==> config.mk <==
export PLATFORM = ihp-sg13g2
export DESIGN_NAME = mem_arbiter
export DESIGN_NICKNAME = d
export VERILOG_FILES = /design/src/rtl/mem_arbiter.sv
export SDC_FILE = /design/constraint.sdc
export NUM_CORES = 1
export LEC_CHECK = 0
export BUFFER_PORTS_ARGS = -buffer_cell sg13g2_buf_2
export CAP_MARGIN = 20
export CORE_UTILIZATION = 47
export CTS_BUF_LIST = sg13g2_buf_4 sg13g2_buf_8
export DETAILED_ROUTE_END_ITERATION = 7
export PLACE_DENSITY_LB_ADDON = 0.12
export SLEW_MARGIN = 20
export SYNTH_ARGS = -nofsm -noshare
export SYNTH_HDL_FRONTEND = slang
export SYNTH_SLANG_ARGS = --single-unit
==> constraint.sdc <==
create_clock -name clk -period 1.5 [get_ports clk]
set_input_delay 0.3 -clock clk [delete_from_list [all_inputs] [get_ports clk]]
set_output_delay 0.3 -clock clk [all_outputs]
set_load 0.1 [all_outputs]
==> src/rtl/mem_arbiter.sv <==
// -----------------------------------------------------------------------------
// mem_arbiter
//   Shares one single-port memory between an instruction-fetch port and a
//   data (load/store) port. Data normally has priority; a saturating starvation
//   counter guarantees that a pending fetch wins after STARVE_MAX consecutive
//   data grants. Each access waits for m_rdy, bounded by TIMEOUT cycles; a
//   timed-out access raises err, spends one RECOVER cycle and is dropped.
//
// Ports
//   clk, rst_n                  clock, asynchronous active-low reset
//   hlt                         CPU halted: no new instruction grants
//   i_req/i_addr                fetch request and address
//   i_rdata/i_rdy               fetched word and completion pulse
//   d_req/d_we/d_addr/d_wdata   data request, direction, address, store data
//   d_rdata/d_rdy               load data and completion pulse
//   m_en/m_we/m_addr/m_wdata    memory request side
//   m_rdata/m_rdy               memory response side
//   err                         one-cycle access timeout pulse
// -----------------------------------------------------------------------------
module mem_arbiter #(
  parameter int STARVE_MAX = 4,
  parameter int TIMEOUT    = 255
) (
  input  logic        clk,
  input  logic        rst_n,
  input  logic        hlt,
  input  logic        i_req,
  input  logic [15:0] i_addr,
  output logic [15:0] i_rdata,
  output logic        i_rdy,
  input  logic        d_req,
  input  logic        d_we,
  input  logic [15:0] d_addr,
  input  logic [15:0] d_wdata,
  output logic [15:0] d_rdata,
  output logic        d_rdy,
  output logic        m_en,
  output logic        m_we,
  output logic [15:0] m_addr,
  output logic [15:0] m_wdata,
  input  logic [15:0] m_rdata,
  input  logic        m_rdy,
  output logic        err
);

  localparam logic [1:0] S_IDLE    = 2'd0;
  localparam logic [1:0] S_I_BUSY  = 2'd1;
  localparam logic [1:0] S_D_BUSY  = 2'd2;
  localparam logic [1:0] S_RECOVER = 2'd3;

  localparam int SW = (STARVE_MAX < 1) ? 1 : $clog2(STARVE_MAX + 1);
  localparam int WW = (TIMEOUT < 2) ? 1 : $clog2(TIMEOUT + 1);

  localparam logic [SW-1:0] STARVE_TOP = SW'(STARVE_MAX);
  // Value the wait counter holds during the last permitted BUSY cycle.
  localparam logic [WW-1:0] WAIT_LAST  = WW'(TIMEOUT - 1);

  logic [1:0]    state_q, state_d;
  logic [SW-1:0] starve_q, starve_d;
  logic [WW-1:0] wait_q, wait_d;
  logic [15:0]   m_addr_q, m_addr_d;
  logic [15:0]   m_wdata_q, m_wdata_d;
  logic          m_we_q, m_we_d;

  logic busy;
  logic inst_ok;
  logic grant_i;
  logic grant_d;
  logic timeout;

  assign busy    = (state_q == S_I_BUSY) || (state_q == S_D_BUSY);
  assign inst_ok = i_req && !hlt;

  // Instruction wins only if data is absent or the data port has used up
  // its run of consecutive grants against a pending fetch.
  assign grant_i = (state_q == S_IDLE) && inst_ok &&
                   (!d_req || (starve_q == STARVE_TOP));
  assign grant_d = (state_q == S_IDLE) && d_req && !grant_i;

  // Fires in the TIMEOUT-th BUSY cycle if memory still has not answered.
  assign timeout = busy && !m_rdy && (wait_q == WAIT_LAST);

  always_comb begin
    state_d   = state_q;
    starve_d  = starve_q;
    wait_d    = wait_q;
    m_addr_d  = m_addr_q;
    m_wdata_d = m_wdata_q;
    m_we_d    = m_we_q;
    case (state_q)
      S_IDLE: begin
        if (!i_req) begin
          starve_d = '0;
        end
        if (grant_i) begin
          state_d  = S_I_BUSY;
          starve_d = '0;
          wait_d   = '0;
          m_addr_d = i_addr;
          m_we_d   = 1'b0;
        end else if (grant_d) begin
          state_d   = S_D_BUSY;
          wait_d    = '0;
          m_addr_d  = d_addr;
          m_we_d    = d_we;
          m_wdata_d = d_wdata;
          if (inst_ok && (starve_q != STARVE_TOP)) begin
            starve_d = starve_q + 1'b1;
          end
        end
      end
      S_I_BUSY, S_D_BUSY: begin
        if (m_rdy) begin
          state_d = S_IDLE;
        end else if (timeout) begin
          state_d = S_RECOVER;
        end else begin
          wait_d = wait_q + 1'b1;
        end
      end
      default: begin
        // RECOVER: single dead cycle after a timeout.
        state_d = S_IDLE;
      end
    endcase
  end

  always_ff @(posedge clk or negedge rst_n) begin
    if (!rst_n) begin
      state_q   <= S_IDLE;
      starve_q  <= '0;
      wait_q    <= '0;
      m_addr_q  <= 16'h0000;
      m_wdata_q <= 16'h0000;
      m_we_q    <= 1'b0;
    end else begin
      state_q   <= state_d;
      starve_q  <= starve_d;
      wait_q    <= wait_d;
      m_addr_q  <= m_addr_d;
      m_wdata_q <= m_wdata_d;
      m_we_q    <= m_we_d;
    end
  end

  // Request-side outputs come straight from state so that an asynchronous
  // reset removes m_en and any rdy pulse without waiting for a clock edge.
  assign m_en    = busy;
  assign m_we    = m_we_q && busy;
  assign m_addr  = m_addr_q;
  assign m_wdata = m_wdata_q;

  assign i_rdy   = (state_q == S_I_BUSY) && m_rdy;
  assign d_rdy   = (state_q == S_D_BUSY) && m_rdy;
  assign i_rdata = m_rdata;
  assign d_rdata = m_rdata;
  assign err     = timeout;

endmodule

# Word level (Yosys, flattened, before mapping)
# Cells that the tools add are included.
word_totals:
  regBits: 46
  word_cells: 61
op_classes:
  addsub: 2
  n_eq_ne: 9
  n_reduce_logical: 25
  muxes: 18
  bitwise_logic: 1
ops:
  columns: ["op", "n"]
  rows:
  - ["two-way mux 16 bit", 2]
  - ["two-way mux 8 bit", 4]
  - ["one-hot mux 8 bit (2 select lines)", 1]
  - ["two-way mux 3 bit", 4]
  - ["logical AND 1 bit", 11]
  - ["inequality test 3 bit (second input constant)", 3]
  - ["adder 8 x 1 -> 8 bit (second input constant)", 1]
  - ["== test 8 bit (second input constant)", 1]
  - ["two-way mux 2 bit", 4]
  - ["logical NOT 1 bit", 4]
  - ["inequality test 2 bit (second input constant)", 2]
  - ["one-hot mux 2 bit (2 select lines)", 1]
  - ["AND reduction 2 bit", 2]
  - ["AND reduction 4 bit", 1]
  - ["nonzero test 2 bit", 2]
  - ["adder 3 x 1 -> 3 bit (second input constant)", 1]
  - ["== test 3 bit (second input constant)", 1]
  - ["AND reduction 3 bit", 1]
  - ["== test 2 x 1 -> 1 bit (second input constant)", 1]
  - ["== test 2 bit (second input constant)", 1]
  - ["logical NOT 2 bit", 1]
  - ["logical OR 1 bit", 2]
  - ["two-way mux 1 bit", 2]
  - ["OR reduction 2 bit", 1]
  - ["inverter 1 bit", 1]

# Logic depth before layout (Yosys ltp)
# Gate-level depths: netlist of the first run.
logic_depth:
  word_depth: 9
  mapped_depth: 7

# Least setup slack after synthesis of the first run
# OpenSTA, ideal clock, no wires.
synth_path:
  kind: "flip-flop to output port"
  start: "reg state_q[0]"
  end: "out err"
  setup_slack_ps: -354
  stages_incl_launch_ff: 4
  t_arrival_ps: 1554
  t_required_ps: 1200
  path_cell_list: "dfrbpq_1 -> xor2_1 -> and2_1 -> and2_1"
synth_via:
  elab_chain_len: 4
synth_lines:
  columns: ["item", "line_no", "source"]
  rows:
  - ["from (decl)", "58", "logic [1:0] state_q, state_d;"]
  - ["from (signal assigned)", "137", "state_q <= state_d;"]
  - ["== test 2 x 1 -> 1 bit / == test 2 bit (equally long branches)", "71", "assign busy = (state_q == S_I_BUSY) || (state_q == S_D_BUSY);"]
  - ["logical OR 1 bit (*)", "71", null]
  - ["via m_en", "37", "output logic m_en,"]
  - ["logical AND 1 bit (*) (2 in a row)", "81", "assign timeout = busy && !m_rdy && (wait_q == WAIT_LAST);"]
  - ["to (decl)", "43", "output logic err"]
# The timed path passes the listed nets; every way through them passes the cells marked *.

# Worst setup path in the final report of the first run
layout_path:
  start: "reg wait_q[3]"
  end: "out err"
layout_via:
  elab_chain_len: 2
layout_lines:
  columns: ["item", "line_no", "source"]
  rows:
  - ["from (decl)", "60", "logic [WW-1:0] wait_q, wait_d;"]
  - ["from (signal assigned)", "139", "wait_q <= wait_d;"]
  - ["== test 8 bit", "81", null]
  - ["logical AND 1 bit", "81", null]
# No other way between the ends.

==> results of run 1 <==
==> through the flow <==
step | setup TNS, ps | cells | power [mW]
after CTS | 0 | 323 | 4.47
after detailed placement | 0 | 307 | 3.95
after floorplan | -952 | 232 | 3.73
after global placement | 0 | 307 | 3.95
after global routing | 0 | 323 | 4.60
final | 0 | 323 | 4.43
==> flip-flops by register name, indices dropped and copies added (netlist names) <==
register,count
state_q,2
m_wdata,16
wait_q,8
m_addr,16
m_we_q,1
starve_q,3
==> cell usage after synthesis, types with 2 or more instances <==
| library cell | number |
|---|---|
| nor2_1 | 5 |
| mux2_1 | 16 |
| and2_1 | 8 |
| a22oi_1 | 17 |
| o21ai_1 | 26 |
| xor2_1 | 3 |
| and3_1 | 2 |
| buf_1 | 34 |
| nand2b_1 | 4 |
| a21oi_1 | 7 |
| buf_8 | 3 |
| nor3_1 | 8 |
| buf_2 | 3 |
| nand3_1 | 2 |
| inv_1 | 24 |
| dfrbpq_1 | 46 |
| nand2_1 | 10 |
| nor2b_1 | 2 |
| xnor2_1 | 4 |
| nand4_1 | 2 |
==> what timing repair did <==
action,4_1_cts,5_1_grt
hold endpoints to repair,0,0
setup endpoints to repair,0,1
setup buffers,0,0
resized for setup,0,1
hold buffers,0,0
==> worst reg2reg max path, delay by kind of cell (launching register included) <==
kind,cells,stage delay (ps)
AO/OA/AOI/OAI,3,290
AND/OR/NAND/NOR,2,370
buffers and inverters,1,210
flip-flops,1,220
==> metal layers <==
layer   up-vias  track usage  share of wire  wire (um)
Metal4        0     0.000879         0.0090         73
Metal5        -            0              0          0
Metal3       19        0.104           0.42       3370
Metal1      960            -              -          -
Metal2      769        0.186           0.57       4660
==> layout by cell type (no fill, tap or decap), types with 3 or more instances in the layout <==
| cell | netlist | final |
|---|---|---|
| nor3_1 | 8 | 8 |
| mux2_1 | 16 | 16 |
| and2_1 | 8 | 6 |
| buf_2 | 3 | 94 |
| buf_1 | 34 | 19 |
| inv_1 | 24 | 31 |
| o21ai_1 | 26 | 26 |
| nand2b_1 | 4 | 4 |
| a21oi_1 | 7 | 7 |
| xnor2_1 | 4 | 4 |
| nor2_1 | 5 | 5 |
| nand2_1 | 10 | 10 |
| dfrbpq_1 | 46 | 44 |
| a22oi_1 | 17 | 17 |
| xor2_1 | 3 | 3 |
| buf_4 | 1 | 11 |
==> kinds of logic (layout without fill, tap and decap cells) <==
family          Yosys count  count (layout)  share of synthesized area
xor+xnor                  7               7                     0.0251
buf+inv                  65             156                      0.121
simple gates             47              47                      0.104
compound gates           51              51                      0.122
flops                    46              46                      0.556
mux                      16              16                     0.0716
==> layout make-up <==
type / instances / share of cell area
clock inverters: 7 / 0.00775
repair buffers: 116 / 0.212
flip-flops and latches: 46 / 0.459
multi-input cells: 121 / 0.268
inverters: 24 / 0.0266
clock buffers: 9 / 0.0266
==> where the power goes <==
part / internal (mW) / total (mW) / switching [mW]
clock: 0.235 / 0.508 / 0.273
sequential: 2.08 / 2.21 / 0.125
combinational: 0.404 / 1.71 / 1.31
total: 2.72 / 4.43 / 1.70
==> path summary, 6_finish.rpt <==
| check | from | endpoint |
|---|---|---|
| setup / recovery | wait_q[3] | err |
| hold / removal | m_rdy | state_q[0] |
| setup reg to reg | starve_q[1] | m_addr[4] |
| hold reg to reg | m_addr[15] | m_addr[15] |
| max in group asynchronous | rst_n | m_addr[15] |
| min in group asynchronous | rst_n | m_wdata[10] |
==> summary.txt, run 1 <==
Setup path
  – Setup CP Type: flip-flop to output port
  – Max stage delay on crit path: 210 ps
  – WP buf/inv: 1
  – CP top delay family: simple AND/OR/NAND/NOR gates
  – Worst Reg-to-Reg Cells: 6
  – Worst R2R Setup Slack: 280 ps
  – Slowest CP cell: dfrbpq_1
  – Worst setup EP type: output port
  – Arr. time, crit path: 1080 ps
  – Element type at the critical path start: flip-flop
  – CP Max Fanout: 3
  – Worst EP required: 1200 ps
  – Stages on worst setup path: 4
  – Crit-path cells: nand4_1, nor3_1, and2_2, buf_4

Finish
  – Design area: 4920 um^2
  – Register area: 2260 um^2
  – Area growth, synth to finish: 21.2%
  – Fillers: 468
  – Share of layout cells above drive strength 1: 0.344
  – ANT cells: 0
  – Nets@finish: 389
  – Core Util, Final: 0.588
  – Multi-input gate area: 1320 um^2

Route
  – Drt drc: 0
  – Final WL: 8.10 mm
  – DRT Pass-1 Iters: 4
  – DRT iter0 DRCs: 57
  – DR WL/cell: 25.1 um
  – Vias/cell: 5.41
  – DR vias: 1,748
  – Post-route ant nets: 0

Clock network
  – Inserted Clock Buffers: 9
  – Clock Latency Late Sink: 230 ps
  – TritonCTS Sinks: 46
  – Root cell of the clock tree: buf_4
  – # H-tree levels: 3
  – CTS clk-pin slew, worst paths: 50 ps
  – CTS tree: built
  – Maximum root-to-sink buffer count: 2

Die
  – Die ar.: 16,400 um^2
  – Tap Count: 0
  – Top-Level Pins: 140
  – Core Footprint: 8360 um^2
  – Chip height: 128 um
  – Row cnt: 24
  – Initial Utilization: 0.485
  – Die W: 128 um

STA
  – Final hold violations: 0
  – Final Cycle Share: 0.922
  – Max-slew violations: 0
  – Slew margin rel.: 0.904
  – Final Skew: 6.00 ps
  – Pins over their fanout limit: 0
  – Worst Hold Slack: 245 ps
  – Worst Max-Slew Pin Slew: 240 ps
  – Setup-failing EPs final: 0
  – RSZ-0062 raised after global routing: false
  – Fmax: 723 MHz
  – Final Critical Period: 1380 ps
  – Worst Slack Setup Final: 117 ps

Placement
  – RD Place Congestion: 0.560
  – DP Worst Slack: 235 ps
  – Placed Area: 4740 um^2
  – Hpwl dp: 6.53 mm
  – Port bufs: 91

Job
  – Max cap viols: 0

Synth
  – Share of the synthesized area in the top cell type: 0.556
  – Synthesized area per cell: 17.5 um^2
  – Seq cells post-synth: 46
  – Count of different cell masters after synthesis: 26
  – Area leader, netlist: dfrbpq_1
  – Yosys warns: 1
  – Top cells by area, synth: dfrbpq_1 56%, mux2_1 7.2%, buf_1 6.1%
  – Mapped Area: 4060 um^2
  – Seq/Total Area, Yosys: 0.556
  – Synth Flop Type: dfrbpq_1
  – Syn Inst Count: 232
  – Syn nets: 303

Global route
  – First-pass GRT wire length: 12.4 mm
  – Grt ovf: 0
  – Largest net degree at the start of global routing: 9
  – Initial antenna violation count: 0
  – All-Layer GR Usage: 0.0701
  – Vias in the first global route: 1,919

Power
  – Worst vdd ir: 0.00650 V
  – P per Cell Area: 900 nW/um^2
  – Pleak: 239 nW

Outcome
  – Status: complete, no violations

Hold path
  – Min-Delay Path Class: input port to flip-flop
  – Hold Crit Depth: 2
No activity file was read; power rests on OpenSTA's default activity.
==> run 2, diff against run 1 <==
Settings changed: CORE_UTILIZATION 47 to 45.
==> run 2 against run 1 <==
Routed wire length up 1.5%. Count of clock-buffer cells in the layout unchanged. Clock power decreased by 4.3%. Via count increased by 0.11%. Global-route usage decreased by 0.22 points. Setup slack worse by 10 ps. Cell area shrank 1.3%. Register-to-register slack worse by 20 ps. Non-clock buffer count shrank 2. Worst hold slack improved by 4.7 ps. Power down 0.77%. Largest power group unchanged.
==> summary.txt, run 2 (synthesis results as in run 1) <==
Outcome
  – Status: complete, no violations

Die
  – Core Footprint: 8580 um^2 (+2.6%)
  – Tap Count: 0 (unchanged)
  – Die ar.: 16,900 um^2 (+3.2%)
  – Chip height: 130 um (+1.6%)
  – Initial Utilization: 0.473 (-0.0123)
  – Die W: 130 um (+1.6%)
  – Row cnt: 24 (unchanged)
  – Top-Level Pins: 140 (unchanged)

STA
  – Worst Hold Slack: 250 ps (+4.70 ps)
  – Slew margin rel.: 0.893 (-0.0108)
  – Final Skew: 3.35 ps (-2.65 ps)
  – Worst Max-Slew Pin Slew: 267 ps (+27.0 ps)
  – Max-slew violations: 0 (unchanged)
  – Worst Slack Setup Final: 107 ps (-10.4 ps)
  – RSZ-0062 raised after global routing: false
  – Final Critical Period: 1390 ps (+10.4 ps)
  – TNS Setup: 0 ps (unchanged)
  – Fmax: 718 MHz (-0.75%)
  – Final Cycle Share: 0.929 (+0.00695)
  – Pins over their fanout limit: 0 (unchanged)
  – Final hold violations: 0 (unchanged)
  – Setup-failing EPs final: 0 (unchanged)

Finish
  – Nets@finish: 387 (-0.51%)
  – Area growth, synth to finish: 19.7%
  – Register area: 2260 um^2 (unchanged)
  – Most frequent cells in the layout: 96 x buf_2, 44 x dfrbpq_1, 26 x inv_1, 26 x o21ai_1
  – Design area: 4850 um^2 (-1.3%)
  – Fillers: 495 (+5.8%)
  – Most common cell after layout, fill and taps aside: buf_2
  – ANT cells: 0 (unchanged)
  – Multi-input gate area: 1320 um^2 (unchanged)
  – Share of layout cells above drive strength 1: 0.351 (+0.00761)

Route
  – Metal4 wire len: 169 um (+130%)
  – DRT iter0 DRCs: 77 (+35%)
  – DR vias: 1,750 (+0.11%)
  – DR WL/cell: 26.0 um (+3.8%)
  – Drt drc: 0 (unchanged)
  – Metal3 wire len: 3.28 mm (-2.7%)
  – Post-route ant nets: 0 (unchanged)
  – Final WL: 8.23 mm (+1.5%)
  – Metal2 WL: 4.78 mm (+2.6%)
  – DRT Pass-1 Iters: 4 (unchanged)
  – Vias/cell: 5.54 (+2.3%)

Power
  – Gate power share: 0.387 (about the same)
  – Pleak: 257 nW (+7.6%)
  – NetSw: 1.69 mW (-0.61%)
  – Clk network pwr share: 0.111 (-0.004)
  – Worst vdd ir: 0.00768 V (+18%)
  – P per Cell Area: 905 nW/um^2 (+0.49%)
  – Int Pwr: 2.70 mW (-0.87%)
  – Sw Ratio: 0.386 (+0.000609)
  – Part of the power in registers: 0.502 (+0.003)

Placement
  – Placed Area: 4710 um^2 (-0.73%)
  – DP Worst Slack: 127 ps (-107 ps)
  – RD Place Congestion: 0.542 (-3.2%)
  – Port bufs: 91 (unchanged)
  – Hpwl dp: 6.63 mm (+1.5%)

Hold path
  – Min-Delay Path Class: input port to flip-flop

Global route
  – Largest net degree at the start of global routing: 9 (unchanged)
  – Grt ovf: 0 (unchanged)
  – Vias in the first global route: 1,894 (-1.3%)
  – All-Layer GR Usage: 0.0679 (-0.00218)
  – First-pass GRT wire length: 12.7 mm (+1.7%)
  – Initial antenna violation count: 0 (unchanged)

Clock network
  – Inserted Clock Buffers: 9 (unchanged)
  – TritonCTS Sinks: 46 (unchanged)
  – Clock Latency Late Sink: 220 ps (about the same)
  – CTS tree: built
  – Setup bufs post-CTS: 0 (unchanged)
  – Root cell of the clock tree: buf_4
  – Hold-fix buffers, CTS: 0 (unchanged)
  – CTS clk-pin slew, worst paths: 50 ps (about the same)
  – Maximum root-to-sink buffer count: 2 (unchanged)
  – # H-tree levels: 3 (unchanged)

Job
  – Max cap viols: 0 (unchanged)

Setup path
  – Element type at the critical path start: flip-flop
  – Worst setup EP type: output port
  – CP Max Fanout: 4 (+1)
  – Arr. time, crit path: 1090 ps (about the same)
  – Worst EP required: 1200 ps (about the same)
  – Setup CP Type: flip-flop to output port
-- run 2: changes by cell type in the layout (fill, tap and decap cells not counted), sizes merged --
cell / change
buf: -2
inv: -5
-- run 2: what timing repair did --
action                     in CTS  in global routing
hold endpoints to repair        0                  0
resized for setup               0                  1
setup endpoints to repair       0                  1
-- run 2: metal layers --
layer	track usage	share of wire	vias up
Metal3	0.0979	0.40	33
Metal5	0	0	-
Metal1	-	-	953
Metal4	0.00138	0.021	0
Metal2	0.184	0.58	764
-- run 2: layout make-up --
| cell class | count | share of cell area |
|---|---|---|
| Timing Repair Buffer | 114 | 0.208 |
| Clock inverter | 2 | 0.00224 |
| Sequential cell | 46 | 0.465 |
| Clock buffer | 9 | 0.0269 |
| Multi-Input combinational cell | 121 | 0.271 |
| Inverter | 24 | 0.0269 |
-- run 2: power groups by stage --
stage	clock, mW	sequential (mW)	combinational [mW]
6_report	0.486	2.20	1.70
2_1_floorplan	0	3.15	0.581
3_3_place_gp	0	2.22	1.71
4_1_cts	0.506	2.21	1.72
3_5_place_dp	0	2.23	1.72
5_1_grt	0.551	2.23	1.78
-- run 2: worst paths after layout --
check / cells after the start / slack (ps) / start / end
setup reg to reg: 5 / 260 / starve_q[1] / m_wdata[14]
hold reg to reg: 2 / 300 / m_addr[7] / m_addr[7]
max in group asynchronous: 3 / 790 / rst_n / m_addr[6]
hold / removal: 2 / 250 / m_rdy / state_q[0]
min in group asynchronous: 1 / 290 / rst_n / m_addr[8]
setup / recovery: 4 / 110 / wait_q[2] / err
-- run 2: stage by stage --
stage / power [mW] / std cells / util
3_3_place_gp: 3.93 / 305 / 0.549
2_1_floorplan: 3.73 / 232 / -
4_1_cts: 4.43 / 316 / 0.565
5_1_grt: 4.57 / 316 / 0.566
3_5_place_dp: 3.95 / 305 / 0.549
6_report: 4.39 / 316 / 0.566
-- run 2: critical path, stage by stage (launching register included) --
cell      delay, ps
dfrbpq_1        230
nand4_1         170
nor3_1          170
and2_2          140
buf_4           160
==> run 3, diff against run 2 <==
Settings changed: RECOVER_POWER set to 25.
==> run 3 against run 2 <==
Setup slack hardly changed. Cell area about the same. First-iteration DRC count fell by 6.5%. Via count decreased by 0.29%. Combinational power about the same. Sequential power barely moved. Die area unchanged. Largest power group unchanged.
==> summary.txt, run 3 (synthesis results as in run 1) <==
Die
  – Row cnt: 24 (unchanged)
  – Chip height: 130 um (unchanged)
  – Die ar.: 16,900 um^2 (unchanged)
  – Top-Level Pins: 140 (unchanged)
  – Core Footprint: 8580 um^2 (unchanged)
  – Die W: 130 um (unchanged)
  – Tap Count: 0 (unchanged)
  – Initial Utilization: 0.473 (unchanged)

Setup path
  – Arr. time, crit path: 1090 ps (about the same)
  – Setup CP Type: flip-flop to output port
  – Reg2reg start: starve_q[1]
  – Worst setup endpoint: err
  – Worst setup EP type: output port
  – CP Max Fanout: 4 (unchanged)
  – Worst EP required: 1200 ps (about the same)
  – Element type at the critical path start: flip-flop
  – Worst Reg-to-Reg Cells: 5 (unchanged)
  – Crit. Startpoint: wait_q[2]
  – Worst R2R Setup Slack: 250 ps (about the same)
  – Crit Reg-Reg Endpoint: m_wdata[14]

Placement
  – Placed Area: 4710 um^2 (unchanged)
  – Port bufs: 91 (unchanged)
  – RD Place Congestion: 0.542 (unchanged)
  – Placed insts: 305 (unchanged)
  – Hpwl dp: 6.63 mm (unchanged)
  – DP Worst Slack: 127 ps (unchanged)

Clock network
  – Inserted Clock Buffers: 9 (unchanged)
  – Hold-fix buffers, CTS: 0 (unchanged)
  – Maximum root-to-sink buffer count: 2 (unchanged)
  – Post_cts resized: 0 (unchanged)
  – CTS clk-pin slew, worst paths: 50 ps (about the same)
  – CTS tree: built
  – Clock Latency Late Sink: 220 ps (about the same)
  – Root cell of the clock tree: buf_4
  – Setup bufs post-CTS: 0 (unchanged)
  – # H-tree levels: 3 (unchanged)
  – TritonCTS Sinks: 46 (unchanged)

Route
  – Drt drc: 0 (unchanged)
  – Final WL: 8.22 mm (about the same)
  – DR vias: 1,745 (-0.29%)
  – DRT iter0 DRCs: 72 (-6.5%)
  – Metal3 wire len: 3.28 mm (about the same)
  – Metal4 wire len: 170 um (+0.59%)
  – Post-route ant nets: 0 (unchanged)
  – DRT Pass-1 Iters: 4 (unchanged)
  – DR WL/cell: 26.0 um (about the same)
  – DR top layer: Metal4
  – Metal2 WL: 4.77 mm (-0.10%)
  – Vias/cell: 5.52 (-0.29%)

Finish
  – Fillers: 495 (unchanged)
  – Share of layout cells above drive strength 1: 0.345 (-0.00633)
  – Register area: 2260 um^2 (unchanged)
  – Multi-input gate area: 1320 um^2 (unchanged)
  – Nets@finish: 387 (unchanged)
  – Most frequent cells in the layout: 94 x buf_2, 44 x dfrbpq_1, 26 x inv_1, 26 x o21ai_1, 19 x buf_1
  – Core Util, Final: 0.565 (about the same)
  – ANT cells: 0 (unchanged)
  – Cell Count, Final, Fillers Out: 316 (unchanged)
  – Design area: 4850 um^2 (about the same)
  – Area growth, synth to finish: 19.6% (about the same)
  – Most common cell after layout, fill and taps aside: buf_2

Global route
  – Vias in the first global route: 1,894 (unchanged)
  – Initial antenna violation count: 0 (unchanged)
  – All-Layer GR Usage: 0.0679 (unchanged)
  – Largest net degree at the start of global routing: 9 (unchanged)
  – Grt ovf: 0 (unchanged)
  – First-pass GRT wire length: 12.7 mm (unchanged)

STA
  – Fmax: 718 MHz (about the same)
  – Setup-failing EPs final: 0 (unchanged)
  – Final Cycle Share: 0.929 (about the same)
  – Pins over their fanout limit: 0 (unchanged)
  – Final hold violations: 0 (unchanged)
  – Max-slew violations: 0 (unchanged)
  – Final Skew: 3.33 ps (-0.0172 ps)
  – RSZ-0062 raised after global routing: false
  – Worst Slack Setup Final: 107 ps (+0.00500 ps)
  – Slew margin rel.: 0.892 (-0.00122)
  – Final Critical Period: 1390 ps (-0.00500 ps)
  – Worst Max-Slew Pin Slew: 270 ps (+3.06 ps)

Outcome
  – Status: complete, no violations

Power
  – Pwr Total: 4.39 mW (about the same)
  – P per Cell Area: 905 nW/um^2 (about the same)
  – Worst vdd ir: 0.00768 V (about the same)
  – Pleak: 258 nW (about the same)

Hold path
  – Min-Delay Path Class: input port to flip-flop

Job
  – Max cap viols: 0 (unchanged)
run 3: cell types whose count changed in the layout (fill, tap and decap cells not counted):
cell,previous run,this run
buf_1,17,19
buf_2,96,94
run 3: worst min-delay path by stage:
stage / startpoint / depth (start not counted) / slack, ps / to
final: m_rdy / 2 / 250 / state_q[0]
after global routing: m_rdy / 2 / 240 / state_q[0]
after CTS: m_rdy / 2 / 240 / state_q[0]
after detailed placement: m_addr[13] / 2 / 290 / m_addr[13]
after global placement: m_we_q / 2 / 290 / m_we_q
after floorplan: wait_q[4] / 2 / 270 / wait_q[4]
run 3: layout make-up:
| class | instances | area share |
|---|---|---|
| Multi-Input combinational cell | 121 | 0.271 |
| Inverter | 24 | 0.0269 |
| Clock buffer | 9 | 0.0269 |
| Sequential cell | 46 | 0.465 |
| Clock inverter | 2 | 0.00224 |
| Timing Repair Buffer | 114 | 0.207 |
run 3: metal layers:
metal / GRT usage / vias to the layer above
Metal1: - / 953
Metal2: 0.184 / 762
Metal3: 0.0979 / 30
Metal4: 0.00138 / 0
Metal5: 0 / -
run 3: report_power, final:
part           switching [mW]  internal, mW
sequential              0.121          2.08
clock                   0.262         0.225
combinational            1.31         0.389
run 3: through the flow:
step,hold WS [ps],setup TNS [ps]
2_1_floorplan,275,-952
3_3_place_gp,288,0
3_5_place_dp,293,0
4_1_cts,242,0
5_1_grt,242,0
6_report,251,0
run 3: critical path: stages (launching register included):
cell      delay [ps]
dfrbpq_1         230
nand4_1          170
nor3_1           170
and2_2           140
buf_4            160
